`src/rtl/slide_window_ctrl.sv`:
```
// slide_window_ctrl: maps VGA hcount/vcount onto one positioned image window
// in a deck of slides stored in ROM, and emits the registered RGB332 pixel.
// Ports: clk, reset (sync, active-high). From the timing generator: hcount,
// vcount, hsync_in, vsync_in. slide_next/slide_prev are one-cycle requests.
// x0/y0 set the window origin. rom_addr/rom_data is the image ROM port; the
// ROM read is combinational. rgb, hsync_out and vsync_out go to the output
// pins. slide_idx is the slide on screen. frame_start pulses after a commit.
// All outputs lag the counters by 2 cycles.
module slide_window_ctrl #(
   parameter int         IMG_W      = 168,
   parameter int         IMG_H      = 192,
   parameter int         NUM_SLIDES = 4,
   parameter int         ADDR_W     = 18,
   parameter int         H_ACTIVE   = 800,
   parameter int         V_ACTIVE   = 600,
   parameter int         H_TOTAL    = 1056,
   parameter int         V_TOTAL    = 628,
   parameter logic [7:0] BG_COLOR   = 8'h04
) (
   input  logic              clk,
   input  logic              reset,
   input  logic [10:0]       hcount,
   input  logic [9:0]        vcount,
   input  logic              hsync_in,
   input  logic              vsync_in,
   input  logic              slide_next,
   input  logic              slide_prev,
   input  logic [10:0]       x0,
   input  logic [9:0]        y0,
   output logic [ADDR_W-1:0] rom_addr,
   input  logic [7:0]        rom_data,
   output logic [7:0]        rgb,
   output logic              hsync_out,
   output logic              vsync_out,
   output logic [3:0]        slide_idx,
   output logic              frame_start
);

   localparam logic [10:0] H_LAST = 11'(H_TOTAL - 1);
   localparam logic [9:0]  V_LAST = 10'(V_TOTAL - 1);
   localparam logic [10:0] H_ACT  = 11'(H_ACTIVE);
   localparam logic [9:0]  V_ACT  = 10'(V_ACTIVE);
   localparam logic [11:0] W12    = 12'(IMG_W);
   localparam logic [10:0] H11    = 11'(IMG_H);
   localparam logic [3:0]  LAST_IDX = 4'(NUM_SLIDES - 1);
   localparam logic [ADDR_W-1:0] LINE_STEP = ADDR_W'(IMG_W);
   localparam logic [ADDR_W-1:0] SLIDE_SZ  = ADDR_W'(IMG_W * IMG_H);
   localparam logic [ADDR_W-1:0] LAST_BASE =
      ADDR_W'((NUM_SLIDES - 1) * IMG_W * IMG_H);

   typedef enum logic {S_WAIT_FRAME, S_RUN} state_t;
   typedef enum logic [1:0] {P_NONE, P_NEXT, P_PREV} pend_t;

   state_t            r_state;
   pend_t             r_pend;
   logic [3:0]        r_slide;
   logic [ADDR_W-1:0] r_sbase;
   logic [ADDR_W-1:0] r_lbase;
   logic [10:0]       r_x0;
   logic [9:0]        r_y0;
   logic [ADDR_W-1:0] r_addr;
   logic              r_hit1;
   logic              r_act1;
   logic [7:0]        r_rgb;
   logic [1:0]        r_hs;
   logic [1:0]        r_vs;
   logic              r_fs;

   logic              w_fb;
   logic              w_run;
   logic [11:0]       w_xend;
   logic [10:0]       w_yend;
   logic              w_in_x;
   logic              w_in_y;
   logic              w_act;
   logic              w_hit;
   logic              w_last_col;
   logic [10:0]       w_col;
   pend_t             w_pend;
   logic [3:0]        w_idx_n;
   logic [ADDR_W-1:0] w_base_n;

   always_comb begin
      w_fb   = (hcount == H_LAST) && (vcount == V_LAST);
      w_run  = (r_state == S_RUN);
      w_xend = {1'b0, r_x0} + W12;
      w_yend = {1'b0, r_y0} + H11;
      w_in_x = (hcount >= r_x0) && ({1'b0, hcount} < w_xend);
      w_in_y = (vcount >= r_y0) && ({1'b0, vcount} < w_yend);
      w_act  = (hcount < H_ACT) && (vcount < V_ACT);
      w_hit  = w_in_x && w_in_y && w_act;
      // Last window column of a window line, clipped or not: the line
      // base must still step so lower lines keep their addresses.
      w_last_col = w_in_y && ({1'b0, hcount} == w_xend - 12'd1);
      w_col  = hcount - r_x0;

      // A request seen in the FB cycle survives into the next frame.
      unique case (1'b1)
         slide_next && !slide_prev: w_pend = P_NEXT;
         slide_prev && !slide_next: w_pend = P_PREV;
         default:                   w_pend = w_fb ? P_NONE : r_pend;
      endcase

      w_idx_n  = r_slide;
      w_base_n = r_sbase;
      unique case (r_pend)
         P_NEXT: begin
            if (r_slide == LAST_IDX) begin
               w_idx_n  = '0;
               w_base_n = '0;
            end else begin
               w_idx_n  = r_slide + 4'd1;
               w_base_n = r_sbase + SLIDE_SZ;
            end
         end
         P_PREV: begin
            if (r_slide == '0) begin
               w_idx_n  = LAST_IDX;
               w_base_n = LAST_BASE;
            end else begin
               w_idx_n  = r_slide - 4'd1;
               w_base_n = r_sbase - SLIDE_SZ;
            end
         end
         default: ;
      endcase
   end

   always_ff @(posedge clk) begin
      if (reset) begin
         r_state <= S_WAIT_FRAME;
         r_pend  <= P_NONE;
         r_slide <= '0;
         r_sbase <= '0;
         r_lbase <= '0;
         r_x0    <= '0;
         r_y0    <= '0;
         r_addr  <= '0;
         r_hit1  <= 1'b0;
         r_act1  <= 1'b0;
         r_rgb   <= '0;
         r_hs    <= 2'b11;
         r_vs    <= 2'b11;
         r_fs    <= 1'b0;
      end else begin
         r_hs   <= {r_hs[0], hsync_in};
         r_vs   <= {r_vs[0], vsync_in};
         r_fs   <= w_fb;
         r_pend <= w_pend;
         r_hit1 <= w_run && w_hit;
         r_act1 <= w_run && w_act;

         if (r_hit1)
            r_rgb <= rom_data;
         else if (r_act1)
            r_rgb <= BG_COLOR;
         else
            r_rgb <= '0;

         if (w_run && w_hit)
            r_addr <= r_lbase + ADDR_W'(w_col);

         if (w_fb) begin
            r_state <= S_RUN;
            r_slide <= w_idx_n;
            r_sbase <= w_base_n;
            r_lbase <= w_base_n;
            r_x0    <= x0;
            r_y0    <= y0;
         end else if (w_last_col) begin
            r_lbase <= r_lbase + LINE_STEP;
         end
      end
   end

   assign rom_addr    = r_addr;
   assign rgb         = r_rgb;
   assign hsync_out   = r_hs[1];
   assign vsync_out   = r_vs[1];
   assign slide_idx   = r_slide;
   assign frame_start = r_fs;

endmodule

```
`config.mk`:
```
export PLATFORM = asap7
export DESIGN_NAME = slide_window_ctrl
export DESIGN_NICKNAME = d
export VERILOG_FILES = /design/src/rtl/slide_window_ctrl.sv
export SDC_FILE = /design/constraint.sdc
export NUM_CORES = 1
export LEC_CHECK = 0
export BUFFER_PORTS_ARGS = -buffer_cell BUFx2_ASAP7_75t_R
export CORE_UTILIZATION = 60
export CORNER = TC
export DETAILED_ROUTE_END_ITERATION = 6
export PLACE_DENSITY_LB_ADDON = 0.08
export SLEW_MARGIN = 5
export SYNTH_ARGS = -nofsm -noshare
export SYNTH_HDL_FRONTEND = slang
export SYNTH_SLANG_ARGS = --single-unit
export TNS_END_PERCENT = 100
```
`constraint.sdc`:
```
# times in ps, capacitances in fF
create_clock -name clk -period 810 [get_ports clk]
set_input_delay 81 -clock clk [delete_from_list [all_inputs] [get_ports clk]]
set_output_delay 81 -clock clk [all_outputs]
set_load 5 [all_outputs]
```
# Word-level counts from Yosys, hierarchy flattened
# Index checks and enable logic that the tools add are counted.
# word_totals
output_inout_bits	33
word_cells	66
regBits	97
in_bits	56
# op_classes
reduce_logical	18
magnitude_cmp	6
n_mux	12
add_sub_neg	10
eq_ne	6
# op_table
operator	n
18-bit two-way mux	4
18-bit case mux with 2 select lines	1
18-bit by 11-bit adder with 18-bit output	1
18-bit by 15-bit adder with 18-bit output (second input constant)	1
18-bit by 8-bit adder with 18-bit output (second input constant)	1
18-bit by 15-bit subtractor with 18-bit output (second input constant)	1
11-bit by 8-bit adder with 12-bit output (second input constant)	1
11-bit by 12-bit == test with 1-bit output	1
11-bit by 12-bit < comparator with 1-bit output	1
12-bit by 1-bit subtractor with 12-bit output (second input constant)	1
10-bit by 8-bit adder with 11-bit output (second input constant)	1
11-bit == test (second input constant)	1
11-bit >= comparator	1
1-bit logical AND	11
10-bit by 11-bit < comparator with 1-bit output	1
11-bit by 10-bit < comparator with 1-bit output (second input constant)	1
11-bit subtractor	1
10-bit == test (second input constant)	1
10-bit >= comparator	1
10-bit < comparator (second input constant)	1
4-bit two-way mux	2
8-bit two-way mux	1
4-bit case mux with 2 select lines	1
4-bit by 1-bit adder with 4-bit output (second input constant)	1
other kinds (12)	14

# Longest topological paths before layout
# Gate-level depths: netlist of the first run.
# depth
depth_word	6
mapped_depth	17
depth_no_buf	15

# Least setup slack after synthesis of the first run
# OpenSTA, ideal clock, no wires.
# synth_timing
kind	input to register
from	in hcount[2]
to	reg r_addr[14] (netlist: rom_addr[14])
required_time_ps	789.5
t_arrival_ps	610.0
slack_ps	179.5
path_stages	16
path_cell_list	BUFx6f -> XOR2x2 -> AO32x1 -> INVx1 -> FAx1 -> AND2x2 -> OR4x1 -> AND5x1 -> MAJx2 -> MAJx2 -> MAJx2 -> AO21x1 -> OA31x2 -> AO21x1 -> XOR2x2 -> AO32x1
# synth_between
elab_chain_cells	5
word_cells_on_any_way	10
classes_between	add/sub: 2; order compare: 3; reduce/logical: 5
# synth_lines
item	line_no	text
start, declared	22	input logic [10:0] hcount,
parallel branches: the longest is 5 deep, another holds 18-bit by 11-bit adder with 18-bit output	-	
end signal, assigned	161	r_addr <= r_lbase + ADDR_W'(w_col);
end, declared	61	logic [ADDR_W-1:0] r_addr;
# Parallel ways; which one is timed is not known.
# A chain may end at the register's enable or synchronous reset.

# Worst setup path after layout of the first run
# layout_timing
from	reg r_x0[2]
to	reg r_addr[14] (netlist: rom_addr[14])
# layout_between
elab_chain_cells	6
word_cells_on_any_way	9
classes_between	add/sub: 3; order compare: 2; reduce/logical: 4
# layout_lines
item	line_no	text
start, declared	59	logic [10:0] r_x0;
start signal, assigned	136	r_x0 <= '0;
start signal, assigned	168	r_x0 <= x0;
11-bit by 8-bit adder with 12-bit output	86	w_xend = {1'b0, r_x0} + W12;
11-bit by 12-bit < comparator with 1-bit output	88	w_in_x = (hcount >= r_x0) && ({1'b0, hcount} < w_xend);
1-bit logical AND	88	
1-bit logical AND (2 in series)	91	w_hit = w_in_x && w_in_y && w_act;
1-bit logical AND	160	if (w_run && w_hit)
# Parallel ways exist; a longest one is shown, timed or not.

==> impl_results.html, run 1 <==
<table>
<tr><th>Metric</th><th>Value</th></tr>
<tr><th colspan="2">Clock network</th></tr>
<tr><td>Clock tree buffer depth</td><td>2</td></tr>
<tr><td>Number of CTS-inserted buffers</td><td>9</td></tr>
<tr><td>Worst-path clk slew</td><td>31 ps</td></tr>
<tr><td>Post_cts resized</td><td>0</td></tr>
<tr><td>TritonCTS clock tree</td><td>built</td></tr>
<tr><td>Number of hold buffers added after CTS</td><td>0</td></tr>
<tr><td>Worst skew pair latency</td><td>69 ps</td></tr>
<tr><td>Number of buffers inserted by post-CTS setup repair</td><td>0</td></tr>
<tr><td># clock sinks</td><td>97</td></tr>
<tr><td>CTS H-Tree Depth</td><td>3</td></tr>
<tr><td>Clock Root Buffer</td><td>BUFx4</td></tr>
<tr><th colspan="2">Finish</th></tr>
<tr><td>Final std cell area, no fill</td><td>110 µm²</td></tr>
<tr><td>Antenna Cells</td><td>0</td></tr>
<tr><td>Fraction of final layout cells with drive strength greater than 1</td><td>43.5%</td></tr>
<tr><td>Area growth, synth to finish</td><td>7.41%</td></tr>
<tr><td>Non-filler cells in the finished layout</td><td>985</td></tr>
<tr><td>Nets</td><td>943</td></tr>
<tr><th colspan="2">Synthesis</th></tr>
<tr><td>Post-synthesis cell type count</td><td>46</td></tr>
<tr><td>Most area-consuming cells after synthesis</td><td>DFFHQNx1 28%, XNOR2x2 7.0%, OA211x2 6.7%</td></tr>
<tr><td>Xor/xnor share of the synthesized area</td><td>11.0%</td></tr>
<tr><td>Post-synth ARST share</td><td>0%</td></tr>
<tr><td>Net count of the mapped netlist</td><td>894</td></tr>
<tr><td>Adder-cell area share of the yosys netlist</td><td>2.77%</td></tr>
<tr><td>Library cell with the highest instance count after synthesis</td><td>DFFHQNx1</td></tr>
<tr><td>Share of Yosys cell area claimed by the top area cell type</td><td>27.6%</td></tr>
<tr><td>Average footprint of a synthesized cell</td><td>0.123 µm²</td></tr>
<tr><td>Area fraction in and, or, nand and nor cells after synthesis</td><td>26.8%</td></tr>
<tr><td>Summed instance area of the synthesized netlist</td><td>102 µm²</td></tr>
<tr><td>Dominant combinational cell family by area after synthesis</td><td>simple AND/OR/NAND/NOR gates</td></tr>
<tr><td>Primary flip-flop cell chosen by synthesis mapping</td><td>DFFHQNx1</td></tr>
<tr><td>Sequential cell area fraction in the yosys report</td><td>27.6%</td></tr>
<tr><td>Cell taking the most area after synthesis</td><td>DFFHQNx1</td></tr>
<tr><td>Register bit total from synthesis</td><td>97</td></tr>
<tr><td>Most frequent cells after synthesis</td><td>97 x DFFHQNx1, 95 x INVx1, 59 x OA211x2</td></tr>
<tr><td>Fraction of the mapped netlist area in compound gates</td><td>23.5%</td></tr>
<tr><td>Number of warnings reported in the yosys synthesis log</td><td>1</td></tr>
<tr><td>Number of standard cells after synthesis</td><td>835</td></tr>
<tr><th colspan="2">Run status</th></tr>
<tr><td>Status</td><td>finished, final reports clean</td></tr>
<tr><th colspan="2">Drt</th></tr>
<tr><td>Detailed-route wire length</td><td>2010 µm</td></tr>
<tr><td>Total M4 wirelength after detailed routing</td><td>158 µm</td></tr>
<tr><td>Post-DR vias/cell</td><td>7.74</td></tr>
<tr><td>Routed wirelength normalized by instance count</td><td>2.04 µm</td></tr>
<tr><td>DRC errors left</td><td>0</td></tr>
<tr><td>DR vias</td><td>7620</td></tr>
<tr><td>Detail Route Antenna Nets</td><td>0</td></tr>
<tr><td>Detailed Routing Iterations Pass 1</td><td>4</td></tr>
<tr><td>DRT M2 WL</td><td>735 µm</td></tr>
<tr><td>Detailed Route Iter0 Violations</td><td>186</td></tr>
<tr><td>Routed wl M3</td><td>1040 µm</td></tr>
<tr><th colspan="2">STA</th></tr>
<tr><td>Maximum clock frequency</td><td>1520 MHz</td></tr>
<tr><td>Final number of max-transition violations</td><td>0</td></tr>
<tr><td>Worst slew margin</td><td>31.8%</td></tr>
<tr><td>Clock skew after layout</td><td>6.22 ps</td></tr>
<tr><td>Count of endpoints failing hold in the final timing report</td><td>0</td></tr>
<tr><td>Smallest setup slack after layout</td><td>151 ps</td></tr>
<tr><td>Count of final setup violators</td><td>0</td></tr>
<tr><td>Tmin final</td><td>659 ps</td></tr>
<tr><td>Pin slew with the least headroom to its limit</td><td>218 ps</td></tr>
<tr><td>Final period util</td><td>81.3%</td></tr>
<tr><td>Final setup TNS</td><td>0 ps</td></tr>
<tr><td>Unrepaired setup endpoints after global routing</td><td>no</td></tr>
<tr><th colspan="2">Floorplanning</th></tr>
<tr><td>I/O pin count</td><td>89</td></tr>
<tr><td>Floorplan die height</td><td>15.1 µm</td></tr>
<tr><td>Count of standard-cell rows</td><td>48</td></tr>
<tr><td>Std-Cell Core Area</td><td>169 µm²</td></tr>
<tr><td>Die Wd</td><td>15.1 µm</td></tr>
<tr><td>Initial core utilization</td><td>60.8%</td></tr>
<tr><td>Area of the die</td><td>227 µm²</td></tr>
<tr><th colspan="2">GRT</th></tr>
<tr><td>Maximum number of pins on one net before global-route repair</td><td>62</td></tr>
<tr><td>First-pass GRT wire length</td><td>3230 µm</td></tr>
<tr><td>Via count of the first global-routing pass</td><td>7097</td></tr>
<tr><td>GRT Total Usage</td><td>10.8%</td></tr>
<tr><td>GR Overflow Total</td><td>0</td></tr>
<tr><th colspan="2">Worst setup path</th></tr>
<tr><td>Reg-to-reg critical path startpoint</td><td>r_x0[2]</td></tr>
<tr><td>Signal arrival time at the worst endpoint</td><td>713 ps</td></tr>
<tr><td>Critical path fanouts, max</td><td>7</td></tr>
<tr><td>Logic depth of the worst register-to-register path</td><td>15</td></tr>
<tr><td>Type of element launching the critical path</td><td>register</td></tr>
<tr><td>Setup Crit Path Kind</td><td>reg2reg</td></tr>
<tr><td>Reg-to-Reg End</td><td>rom_addr[14]</td></tr>
<tr><td>Crit-path max cell delay</td><td>108 ps</td></tr>
<tr><td>Reg-to-reg setup timing slack</td><td>151 ps</td></tr>
<tr><td>Most prevalent standard cell on the critical path</td><td>MAJx2</td></tr>
<tr><td>Data required time of the worst path</td><td>864 ps</td></tr>
<tr><td>Critical path capture point type</td><td>register</td></tr>
<tr><td>Cell-by-cell listing of the critical path</td><td>XOR2x2, AO32x1, INVx1, FAx1, AND2x2, OR4x1, AND5x1, MAJx2, MAJx2, MAJx2, AO21x1, OA31x2, AO21x1, XOR2x2, AO32x1</td></tr>
<tr><td>Critical Path Slowest Stage Cell</td><td>FAx1</td></tr>
<tr><th colspan="2">Power and ir drop</th></tr>
<tr><td>Switching part of the total power</td><td>27.0%</td></tr>
<tr><td>Internal Power</td><td>0.202 mW</td></tr>
<tr><td>Switching power summed over all nets</td><td>0.0745 mW</td></tr>
<tr><td>Highest ir drop seen on vdd</td><td>0.864 mV</td></tr>
<tr><td>Sum of internal, switching and leakage power</td><td>0.276 mW</td></tr>
<tr><td>Combinational share of power</td><td>14.0%</td></tr>
<tr><td>Static leakage power</td><td>105 nW</td></tr>
<tr><td>Power density over the cells</td><td>2510 nW/µm²</td></tr>
<tr><td>Share of power burned in the clock network</td><td>34.9%</td></tr>
<tr><td>Sequential cell fraction of total power</td><td>51.1%</td></tr>
<tr><th colspan="2">Placed design</th></tr>
<tr><td>Pre-CTS WS</td><td>128 ps</td></tr>
<tr><td>Hpwl dp</td><td>1520 µm</td></tr>
<tr><td>Placed standard-cell area</td><td>108 µm²</td></tr>
<tr><td>Routability congestion estimate from global placement</td><td>0.565</td></tr>
<tr><td>Post-placement cell count</td><td>969</td></tr>
<tr><td>I/O Buffers</td><td>88</td></tr>
<tr><th colspan="2">Min path</th></tr>
<tr><td>Worst hold path class</td><td>in2reg</td></tr>
<tr><td>WHS Endpoint</td><td>rgb[5]</td></tr>
<tr><td>Hold path start</td><td>rom_data[5]</td></tr>
<tr><td>Hold Crit Depth</td><td>2</td></tr>
<tr><th colspan="2">Run</th></tr>
<tr><td>Max-capacitance violation count</td><td>0</td></tr>
</table>
metrics by stage:
step           hold slack, ps  util [%]
6_report                 28.4      65.3
4_1_cts                  27.0      65.3
5_1_grt                  22.3      65.3
3_5_place_dp             46.3      63.8
3_3_place_gp             46.8      63.8
2_1_floorplan            45.7         -
critical path: cells and delay by family (launching register included):
family	cells	cell delay [ps]
AOI/OAI and AO/OA	5	139
xor gates and xnor gates	2	80
adders and majority gates	4	204
buffers and inverters	1	17
DFF	1	79
and+or+nand+nor	3	122
sequential cells by signal (all words and copies together) (netlist names):
register,flops
r_y0,10
r_state,1
r_vs,2
r_sbase,18
r_x0,11
r_act1,1
frame_start,1
slide_idx,4
r_hs,2
r_hit1,1
r_pend,2
rom_addr,18
rgb,8
r_lbase,18
layout by cell type, fill, tap and decap left out, types with 2 or more instances in the layout:
master / count
XOR2x2: 23
OA21x2: 36
AO221x2: 2
AO221x1: 8
DFFHQNx1: 97
AOI211x1: 11
AOI221x1: 2
AND4x2: 2
OR2x2: 41
NAND3x1: 3
AOI21x1: 7
OR3x1: 29
BUFx2: 89
INVx1: 94
MAJx2: 17
OA211x2: 59
AO22x1: 8
OA22x2: 5
AO32x1: 9
OAI21x1: 11
AND5x1: 12
NOR3x1: 4
NAND2x1: 43
XNOR2x2: 45
AO21x1: 42
AND3x1: 38
FAx1: 3
BUFx3: 2
OR4x2: 4
AND2x2: 39
BUFx4: 9
OR4x1: 11
AND4x1: 11
NOR2x1: 52
OR5x1: 4
kinds of logic after synthesis:
kind of cell,count (synthesis)
simple gates,295
compound gates,206
buf+inv,147
flops,97
xor+xnor,70
fa+ha+maj,20
layer usage:
metal	share of wire [%]	track usage, %
M5	3.8	3.21
M2	37	22.9
M3	52	23.1
M7	0	0
M4	7.9	2.98
M6	0	0
layout make-up:
type / instances / area [µm²]
multi-input cells: 591 / 65.7
well taps: 96 / 2.80
clock buffers: 12 / 1.63
fillers: 915 / 58.6
flip-flops and latches: 97 / 28.3
clock inverters: 4 / 0.889
inverters: 95 / 4.17
repair buffers: 90 / 6.59
worst max path at each step:
stage,startpoint,end,slack (ps)
after CTS,r_x0[2],rom_addr[14],156
after detailed placement,hcount[2],rom_addr[14],128
final,r_x0[2],rom_addr[14],151
after floorplan,hcount[2],rom_addr[14],179
after global routing,r_x0[2],rom_addr[14],129
after global placement,hcount[2],rom_addr[14],140
power groups by stage:
stage               clock, mW  sequential [mW]  combinational, mW
finish                 0.0964            0.141             0.0387
CTS                    0.0974            0.141             0.0387
detailed placement          0            0.148             0.0386
floorplan                   0            0.147             0.0314
global route            0.102            0.141             0.0404
global placement            0            0.148             0.0380
No activity file was read; power rests on OpenSTA's default activity.
==> run 2: changes to the inputs <==
--- a/config.mk
+++ b/config.mk
@@ -6,7 +6,7 @@
 export NUM_CORES = 1
 export LEC_CHECK = 0
 export BUFFER_PORTS_ARGS = -buffer_cell BUFx2_ASAP7_75t_R
-export CORE_UTILIZATION = 60
+export CORE_UTILIZATION = 54
 export CORNER = TC
 export DETAILED_ROUTE_END_ITERATION = 6
 export PLACE_DENSITY_LB_ADDON = 0.08
==> constraint.sdc (replaced) <==
# times in ps, capacitances in fF
create_clock -name clk -period 590 [get_ports clk]
set_input_delay 59 -clock clk [delete_from_list [all_inputs] [get_ports clk]]
set_output_delay 59 -clock clk [all_outputs]
set_load 5 [all_outputs]
==> impl_results.html, run 2 (synthesized netlist as in run 1, its figures left out) <==
<table>
<tr><th>Metric</th><th>Value</th></tr>
<tr><th colspan="2">Drt</th></tr>
<tr><td>DRC errors left</td><td>0 (unchanged)</td></tr>
<tr><td>DR vias</td><td>7586 (-0.45%)</td></tr>
<tr><td>Post-DR vias/cell</td><td>7.56 (-2.2%)</td></tr>
<tr><td>Detailed-route wire length</td><td>2080 µm (+3.5%)</td></tr>
<tr><td>Detail Route Antenna Nets</td><td>0 (unchanged)</td></tr>
<tr><td>Routed wirelength normalized by instance count</td><td>2.07 µm (+1.6%)</td></tr>
<tr><td>Detailed Route Iter0 Violations</td><td>180 (-3.2%)</td></tr>
<tr><td>Detailed Routing Iterations Pass 1</td><td>4 (unchanged)</td></tr>
<tr><th colspan="2">STA</th></tr>
<tr><td>Maximum clock frequency</td><td>1750 MHz (+15%)</td></tr>
<tr><td>Count of final setup violators</td><td>0 (unchanged)</td></tr>
<tr><td>Clock skew after layout</td><td>6.27 ps (+0.0576 ps)</td></tr>
<tr><td>Final number of max-transition violations</td><td>0 (unchanged)</td></tr>
<tr><td>Count of endpoints failing hold in the final timing report</td><td>0 (unchanged)</td></tr>
<tr><td>Worst slew margin</td><td>58.4% (+27 points)</td></tr>
<tr><td>Tmin final</td><td>572 ps (-86.4 ps)</td></tr>
<tr><td>Final period util</td><td>97.0% (+16 points)</td></tr>
<tr><td>Unrepaired setup endpoints after global routing</td><td>no</td></tr>
<tr><td>Pin slew with the least headroom to its limit</td><td>133 ps (-85.0 ps)</td></tr>
<tr><th colspan="2">Finish</th></tr>
<tr><td>Final core area utilization</td><td>60.1% (-5.2 points)</td></tr>
<tr><td>Area used by multi-input combinational logic</td><td>65.7 µm² (unchanged)</td></tr>
<tr><td>Final std cell area, no fill</td><td>111 µm² (+1.1%)</td></tr>
<tr><td>Highest-count cells in the layout ignoring fill and taps</td><td>97 x DFFHQNx1, 94 x INVx1, 88 x BUFx2</td></tr>
<tr><td>Filler cell count</td><td>1036 (+13%)</td></tr>
<tr><td>Total area of sequential cells</td><td>28.3 µm² (unchanged)</td></tr>
<tr><td>Nets</td><td>957 (+1.5%)</td></tr>
<tr><td>Fraction of final layout cells with drive strength greater than 1</td><td>44.4% (+0.88 points)</td></tr>
<tr><td>Most common cell after layout, fill and taps aside</td><td>DFFHQNx1</td></tr>
<tr><td>Area growth, synth to finish</td><td>8.55%</td></tr>
<tr><td>Antenna Cells</td><td>0 (unchanged)</td></tr>
<tr><th colspan="2">Power and ir drop</th></tr>
<tr><td>Static leakage power</td><td>107 nW (+2.3%)</td></tr>
<tr><td>Internal Power</td><td>0.277 mW (+37%)</td></tr>
<tr><td>Sequential cell fraction of total power</td><td>50.9% (-0.2 points)</td></tr>
<tr><td>Share of power burned in the clock network</td><td>34.9% (about the same)</td></tr>
<tr><td>Combinational share of power</td><td>14.3% (+0.3 points)</td></tr>
<tr><td>Highest ir drop seen on vdd</td><td>1.18 mV (+37%)</td></tr>
<tr><td>Sum of internal, switching and leakage power</td><td>0.381 mW (+38%)</td></tr>
<tr><td>Power density over the cells</td><td>3430 nW/µm² (+37%)</td></tr>
<tr><td>Switching power summed over all nets</td><td>0.105 mW (+40%)</td></tr>
<tr><td>Switching part of the total power</td><td>27.4% (+0.44 points)</td></tr>
<tr><th colspan="2">Worst setup path</th></tr>
<tr><td>Startpoint of the most critical setup path</td><td>r_x0[1]</td></tr>
<tr><td>Reg-to-Reg End</td><td>rom_addr[14]</td></tr>
<tr><td>Most prevalent standard cell on the critical path</td><td>MAJx2</td></tr>
<tr><td>Reg-to-reg critical path startpoint</td><td>r_x0[1]</td></tr>
<tr><td>Critical path capture point type</td><td>register</td></tr>
<tr><td>Cell-by-cell listing of the critical path</td><td>XOR2x2, AO32x1, INVx1, FAx1, AND2x2, OR4x1, AND5x1, MAJx2, MAJx2, MAJx2, AO21x1, OA31x2, AO21x1, XOR2x2, AO32x1</td></tr>
<tr><td>Signal arrival time at the worst endpoint</td><td>628 ps (-85 ps)</td></tr>
<tr><td>Critical path fanouts, max</td><td>5 (-2)</td></tr>
<tr><td>Number of gates on the worst path with buffers counted</td><td>15 (unchanged)</td></tr>
<tr><td>Critical Path Slowest Stage Cell</td><td>DFFHQNx1</td></tr>
<tr><td>Type of element launching the critical path</td><td>register</td></tr>
<tr><td>Category of cells accounting for the largest share of critical-path delay</td><td>adder cells</td></tr>
<tr><td>Critical Path End</td><td>rom_addr[14]</td></tr>
<tr><td>Logic depth of the worst register-to-register path</td><td>15 (unchanged)</td></tr>
<tr><td>Reg-to-reg setup timing slack</td><td>18 ps (-134 ps)</td></tr>
<tr><td>Buffering stage count on the worst path with inverters included</td><td>1 (unchanged)</td></tr>
<tr><td>Crit-path max cell delay</td><td>69 ps (-39 ps)</td></tr>
<tr><td>Setup Crit Path Kind</td><td>reg2reg</td></tr>
<tr><td>Data required time of the worst path</td><td>645 ps (-219 ps)</td></tr>
<tr><th colspan="2">Run</th></tr>
<tr><td>Max-capacitance violation count</td><td>0 (unchanged)</td></tr>
<tr><th colspan="2">GRT</th></tr>
<tr><td>GRT Total Usage</td><td>10.2% (-0.58 points)</td></tr>
<tr><td>Maximum number of pins on one net before global-route repair</td><td>37 (-40%)</td></tr>
<tr><td>First-pass GRT wire length</td><td>3330 µm (+3.2%)</td></tr>
<tr><td>Via count of the first global-routing pass</td><td>7122 (+0.35%)</td></tr>
<tr><td>GR Overflow Total</td><td>0 (unchanged)</td></tr>
<tr><th colspan="2">Run status</th></tr>
<tr><td>Status</td><td>finished, final reports clean</td></tr>
<tr><th colspan="2">Floorplanning</th></tr>
<tr><td>Initial core utilization</td><td>55.4% (-5.4 points)</td></tr>
<tr><td>Floorplan die height</td><td>15.8 µm (+4.7%)</td></tr>
<tr><td>Area of the die</td><td>249 µm² (+9.6%)</td></tr>
<tr><td>I/O pin count</td><td>89 (unchanged)</td></tr>
<tr><td>Die Wd</td><td>15.8 µm (+4.7%)</td></tr>
<tr><td>Std-Cell Core Area</td><td>185 µm² (+9.8%)</td></tr>
<tr><td>Count of standard-cell rows</td><td>50 (+4.2%)</td></tr>
<tr><th colspan="2">Clock network</th></tr>
<tr><td>Clock Root Buffer</td><td>BUFx4</td></tr>
<tr><td>Post_cts resized</td><td>0 (unchanged)</td></tr>
<tr><td>Clock tree buffer depth</td><td>2 (unchanged)</td></tr>
<tr><td># clock sinks</td><td>97 (unchanged)</td></tr>
<tr><td>Number of hold buffers added after CTS</td><td>0 (unchanged)</td></tr>
<tr><td>Number of CTS-inserted buffers</td><td>9 (unchanged)</td></tr>
<tr><td>TritonCTS clock tree</td><td>built</td></tr>
<tr><td>Worst-path clk slew</td><td>32 ps (about the same)</td></tr>
<tr><td>CTS H-Tree Depth</td><td>3 (unchanged)</td></tr>
<tr><td>Worst skew pair latency</td><td>70 ps (about the same)</td></tr>
<tr><td>Number of buffers inserted by post-CTS setup repair</td><td>0 (unchanged)</td></tr>
<tr><th colspan="2">Placed design</th></tr>
<tr><td>Placed standard-cell area</td><td>109 µm² (+1.3%)</td></tr>
<tr><td>I/O Buffers</td><td>88 (unchanged)</td></tr>
<tr><td>Hpwl dp</td><td>1600 µm (+5.5%)</td></tr>
<tr><td>Routability congestion estimate from global placement</td><td>0.586 (+3.7%)</td></tr>
<tr><th colspan="2">Min path</th></tr>
<tr><td>Worst hold path class</td><td>in2reg</td></tr>
</table>
-- run 2: changes by cell type in the layout (fill, tap and decap cells not counted) --
cell	previous run	this run
BUFx3	2	15
BUFx6f	0	1
INVx6	1	0
INVx5	1	3
INVx3	0	1
CKINVDCx5p33	1	0
BUFx2	89	88
-- run 2: per-layer routing --
metal	track usage, %	vias up	routed length (µm)
M5	2.56	0	64
M1	-	3017	-
M6	0	0	0
M2	22.5	4111	784
M7	0	-	0
M3	21.7	391	1060
M4	2.61	67	165
-- run 2: cell type report --
class | count | area share, %
multi-input combinational | 591 | 59.1
clock inverter | 5 | 0.655
clock buffer | 11 | 1.40
timing repair buffer | 104 | 7.08
inverter | 95 | 3.75
tap | 100 | 2.62
sequential | 97 | 25.4
-- run 2: power groups by stage --
| stage | combinational [mW] | sequential (mW) | clock, mW |
|---|---|---|---|
| after floorplan | 0.0433 | 0.202 | 0 |
| after global placement | 0.0537 | 0.203 | 0 |
| after detailed placement | 0.0543 | 0.203 | 0 |
| after CTS | 0.0544 | 0.194 | 0.133 |
| after global routing | 0.0567 | 0.194 | 0.140 |
| final | 0.0544 | 0.194 | 0.133 |
-- run 2: worst min path at each step --
stage,startpoint,to,cells after the start
2_1_floorplan,r_hs[0],r_hs[1],1
4_1_cts,rom_data[3],rgb[3],2
6_report,rom_data[3],rgb[3],2
3_3_place_gp,r_hs[0],r_hs[1],1
5_1_grt,rom_data[1],rgb[1],2
3_5_place_dp,r_vs[0],r_vs[1],1
-- run 2: worst reg2reg max path: stages (launching register included) --
cell	delay [ps]
DFFHQNx1	69
XOR2x2	45
AO32x1	30
INVx1	14
FAx1	67
AND2x2	41
OR4x1	39
AND5x1	28
MAJx2	29
MAJx2	31
MAJx2	31
AO21x1	30
OA31x2	26
AO21x1	23
XOR2x2	32
AO32x1	24
-- run 2: stage by stage --
stage / hold slack, ps / worst slack [ps] / cells / setup TNS, ps
final: 5.61 / 17.8 / 1003 / 0
after global routing: 0.451 / 0.756 / 1003 / 0
after CTS: 4.16 / 17.4 / 1003 / 0
after detailed placement: 47.5 / -5.27 / 987 / -5.27
after global placement: 46.9 / 1.36 / 987 / 0
after floorplan: 45.7 / -18.3 / 835 / -18.3
==> run 3: changes to the inputs <==
--- a/config.mk
+++ b/config.mk
@@ -6,8 +6,9 @@
 export NUM_CORES = 1
 export LEC_CHECK = 0
 export BUFFER_PORTS_ARGS = -buffer_cell BUFx2_ASAP7_75t_R
-export CORE_UTILIZATION = 54
+export CORE_UTILIZATION = 55
 export CORNER = TC
+export CTS_BUF_LIST = BUFx2_ASAP7_75t_R BUFx4_ASAP7_75t_R BUFx8_ASAP7_75t_R
 export DETAILED_ROUTE_END_ITERATION = 6
 export PLACE_DENSITY_LB_ADDON = 0.08
 export SLEW_MARGIN = 5
==> impl_results.html, run 3 (synthesized netlist as in run 1, its figures left out) <==
<table>
<tr><th>Metric</th><th>Value</th></tr>
<tr><th colspan="2">STA</th></tr>
<tr><td>Worst-case hold slack</td><td>5.47 ps (-0.147 ps)</td></tr>
<tr><td>Maximum clock frequency</td><td>1740 MHz (-0.36%)</td></tr>
<tr><td>Pin slew with the least headroom to its limit</td><td>140 ps (+7.29 ps)</td></tr>
<tr><td>Unrepaired setup endpoints after global routing</td><td>no</td></tr>
<tr><td>Tmin final</td><td>574 ps (+2.05 ps)</td></tr>
<tr><td>Smallest setup slack after layout</td><td>15.7 ps (-2.05 ps)</td></tr>
<tr><td>Clock skew after layout</td><td>5.60 ps (-0.669 ps)</td></tr>
<tr><td>Count of final setup violators</td><td>0 (unchanged)</td></tr>
<tr><td>Worst slew margin</td><td>56.1% (-2.3 points)</td></tr>
<tr><td>Count of endpoints failing hold in the final timing report</td><td>0 (unchanged)</td></tr>
<tr><td>Final number of max-transition violations</td><td>0 (unchanged)</td></tr>
<tr><td>Final period util</td><td>97.3% (+0.35 points)</td></tr>
<tr><th colspan="2">Floorplanning</th></tr>
<tr><td>Area of the die</td><td>245 µm² (-1.6%)</td></tr>
<tr><td>Die Wd</td><td>15.7 µm (-0.80%)</td></tr>
<tr><td>Initial core utilization</td><td>55.8% (+0.44 points)</td></tr>
<tr><td>I/O pin count</td><td>89 (unchanged)</td></tr>
<tr><td>Std-Cell Core Area</td><td>184 µm² (-0.79%)</td></tr>
<tr><td>Floorplan die height</td><td>15.7 µm (-0.80%)</td></tr>
<tr><td>Count of standard-cell rows</td><td>50 (unchanged)</td></tr>
<tr><th colspan="2">Clock network</th></tr>
<tr><td>Post_cts resized</td><td>0 (unchanged)</td></tr>
<tr><td>Worst-path clk slew</td><td>32 ps (about the same)</td></tr>
<tr><td>CTS H-Tree Depth</td><td>3 (unchanged)</td></tr>
<tr><td>TritonCTS clock tree</td><td>built</td></tr>
<tr><td>Worst skew pair latency</td><td>69 ps (about the same)</td></tr>
<tr><td># clock sinks</td><td>97 (unchanged)</td></tr>
<tr><td>Number of buffers inserted by post-CTS setup repair</td><td>0 (unchanged)</td></tr>
<tr><td>Number of hold buffers added after CTS</td><td>0 (unchanged)</td></tr>
<tr><td>Number of CTS-inserted buffers</td><td>9 (unchanged)</td></tr>
<tr><td>Clock Root Buffer</td><td>BUFx4</td></tr>
<tr><td>Clock tree buffer depth</td><td>2 (unchanged)</td></tr>
<tr><th colspan="2">Worst setup path</th></tr>
<tr><td>Crit-path max cell delay</td><td>70 ps (+2 ps)</td></tr>
<tr><td>Critical path capture point type</td><td>register</td></tr>
<tr><td>Critical Path Slowest Stage Cell</td><td>DFFHQNx1</td></tr>
<tr><td>Cell-by-cell listing of the critical path</td><td>XOR2x2, AO32x1, INVx1, FAx1, AND2x2, OR4x1, AND5x1, MAJx2, MAJx2, MAJx2, AO21x1, OA31x2, AO21x1, XOR2x2, AO32x1</td></tr>
<tr><td>Signal arrival time at the worst endpoint</td><td>629 ps (+2 ps)</td></tr>
<tr><td>Data required time of the worst path</td><td>645 ps (about the same)</td></tr>
<tr><td>Setup Crit Path Kind</td><td>reg2reg</td></tr>
<tr><td>Most prevalent standard cell on the critical path</td><td>MAJx2</td></tr>
<tr><td>Critical path fanouts, max</td><td>5 (unchanged)</td></tr>
<tr><td>Type of element launching the critical path</td><td>register</td></tr>
<tr><th colspan="2">Drt</th></tr>
<tr><td>Detail Route Antenna Nets</td><td>0 (unchanged)</td></tr>
<tr><td>DRC errors left</td><td>0 (unchanged)</td></tr>
<tr><td>DR vias</td><td>7532 (-0.71%)</td></tr>
<tr><td>Routed wirelength normalized by instance count</td><td>2.03 µm (-2.0%)</td></tr>
<tr><td>Post-DR vias/cell</td><td>7.51 (-0.71%)</td></tr>
<tr><td>Detailed Routing Iterations Pass 1</td><td>4 (unchanged)</td></tr>
<tr><td>Detailed-route wire length</td><td>2040 µm (-2.0%)</td></tr>
<tr><td>Detailed Route Iter0 Violations</td><td>175 (-2.8%)</td></tr>
<tr><th colspan="2">Run status</th></tr>
<tr><td>Status</td><td>finished, final reports clean</td></tr>
<tr><th colspan="2">Placed design</th></tr>
<tr><td>I/O Buffers</td><td>88 (unchanged)</td></tr>
<tr><td>Hpwl dp</td><td>1590 µm (-1.1%)</td></tr>
<tr><td>Post-placement cell count</td><td>987 (unchanged)</td></tr>
<tr><td>Pre-CTS WS</td><td>-7.48 ps (-2.21 ps)</td></tr>
<tr><td>Routability congestion estimate from global placement</td><td>0.583 (-0.43%)</td></tr>
<tr><th colspan="2">GRT</th></tr>
<tr><td>Via count of the first global-routing pass</td><td>7188 (+0.93%)</td></tr>
<tr><td>Maximum number of pins on one net before global-route repair</td><td>39 (+5.4%)</td></tr>
<tr><td>GRT Total Usage</td><td>10.1% (-0.056 points)</td></tr>
<tr><td>GR Overflow Total</td><td>0 (unchanged)</td></tr>
<tr><td>First-pass GRT wire length</td><td>3290 µm (-1.1%)</td></tr>
<tr><th colspan="2">Power and ir drop</th></tr>
<tr><td>Highest ir drop seen on vdd</td><td>1.14 mV (-3.1%)</td></tr>
<tr><td>Sum of internal, switching and leakage power</td><td>0.362 mW (-5.0%)</td></tr>
<tr><td>Share of power burned in the clock network</td><td>31.5% (-3.4 points)</td></tr>
<tr><td>Switching part of the total power</td><td>28.4% (+0.96 points)</td></tr>
<tr><td>Switching power summed over all nets</td><td>0.103 mW (-1.7%)</td></tr>
<tr><td>Power density over the cells</td><td>3270 nW/µm² (-4.7%)</td></tr>
<tr><td>Static leakage power</td><td>106 nW (-0.61%)</td></tr>
<tr><td>Internal Power</td><td>0.259 mW (-6.3%)</td></tr>
<tr><td>Combinational share of power</td><td>15.0% (+0.7 points)</td></tr>
<tr><td>Sequential cell fraction of total power</td><td>53.6% (+2.7 points)</td></tr>
<tr><th colspan="2">Run</th></tr>
<tr><td>Max-capacitance violation count</td><td>0 (unchanged)</td></tr>
<tr><th colspan="2">Finish</th></tr>
<tr><td>Non-filler cells in the finished layout</td><td>1003 (unchanged)</td></tr>
<tr><td>Most common cell after layout, fill and taps aside</td><td>DFFHQNx1</td></tr>
<tr><td>Antenna Cells</td><td>0 (unchanged)</td></tr>
<tr><td>Fraction of final layout cells with drive strength greater than 1</td><td>44.4% (unchanged)</td></tr>
<tr><td>Area growth, synth to finish</td><td>8.19%</td></tr>
<tr><td>Highest-count cells in the layout ignoring fill and taps</td><td>97 x DFFHQNx1, 94 x INVx1, 88 x BUFx2</td></tr>
<tr><td>Nets</td><td>957 (unchanged)</td></tr>
<tr><th colspan="2">Min path</th></tr>
<tr><td>Worst hold path class</td><td>in2reg</td></tr>
</table>
[run 3: cell count changes in the layout (fill, tap and decap cells not counted), sizes merged]
cell | before | now
INV | 99 | 100
BUF | 115 | 114
[run 3: per-stage QoR]
| step | area [µm²] | util, % | TNS (ps) |
|---|---|---|---|
| 3_5_place_dp | 109 | 59.3 | -7.48 |
| 6_report | 111 | 60.4 | 0 |
| 2_1_floorplan | 103 | - | -18.3 |
| 4_1_cts | 111 | 60.4 | 0 |
| 5_1_grt | 111 | 60.4 | 0 |
| 3_3_place_gp | 109 | 59.3 | 0 |
[run 3: path summary, 6_finish.rpt]
path | from | slack [ps] | cells after the start | to
max | r_x0[1] | 16 | 15 | rom_addr[14]
max reg2reg | r_x0[1] | 16 | 15 | rom_addr[14]
min reg2reg | r_hs[0] | 45 | 1 | r_hs[1]
min | rom_data[1] | 5 | 2 | rgb[1]
[run 3: critical path, delay by kind of cell (launching register included)]
family | cells | cell delay [ps]
simple gates | 3 | 107
fa+ha+maj | 4 | 158
xor+xnor | 2 | 77
compound gates | 5 | 132
flops | 1 | 70
buf+inv | 1 | 15
[run 3: cell type report]
cell class | instances | area (µm²)
clock buffer | 10 | 1.09
clock inverter | 6 | 0.831
fill | 1034 | 72.8
inverter | 95 | 4.17
multi-input combinational | 591 | 65.7
sequential | 97 | 28.3
tap | 100 | 2.92
timing repair buffer | 104 | 7.87
[run 3: power by group through the flow]
| stage | Clock, mW | Sequential, mW | Combinational, mW |
|---|---|---|---|
| CTS | 0.116 | 0.194 | 0.0542 |
| floorplan | 0 | 0.202 | 0.0433 |
| finish | 0.114 | 0.194 | 0.0542 |
| global route | 0.121 | 0.194 | 0.0566 |
| global placement | 0 | 0.203 | 0.0535 |
| detailed placement | 0 | 0.203 | 0.0541 |
[run 3: metal layers]
| metal | routed length, µm | vias up | track usage (%) |
|---|---|---|---|
| M6 | 0 | 0 | 0 |
| M4 | 155 | 53 | 2.61 |
| M7 | 0 | - | 0 |
| M1 | - | 3017 | - |
| M5 | 59 | 0 | 2.61 |
| M3 | 1040 | 351 | 21.3 |
| M2 | 785 | 4111 | 22.5 |
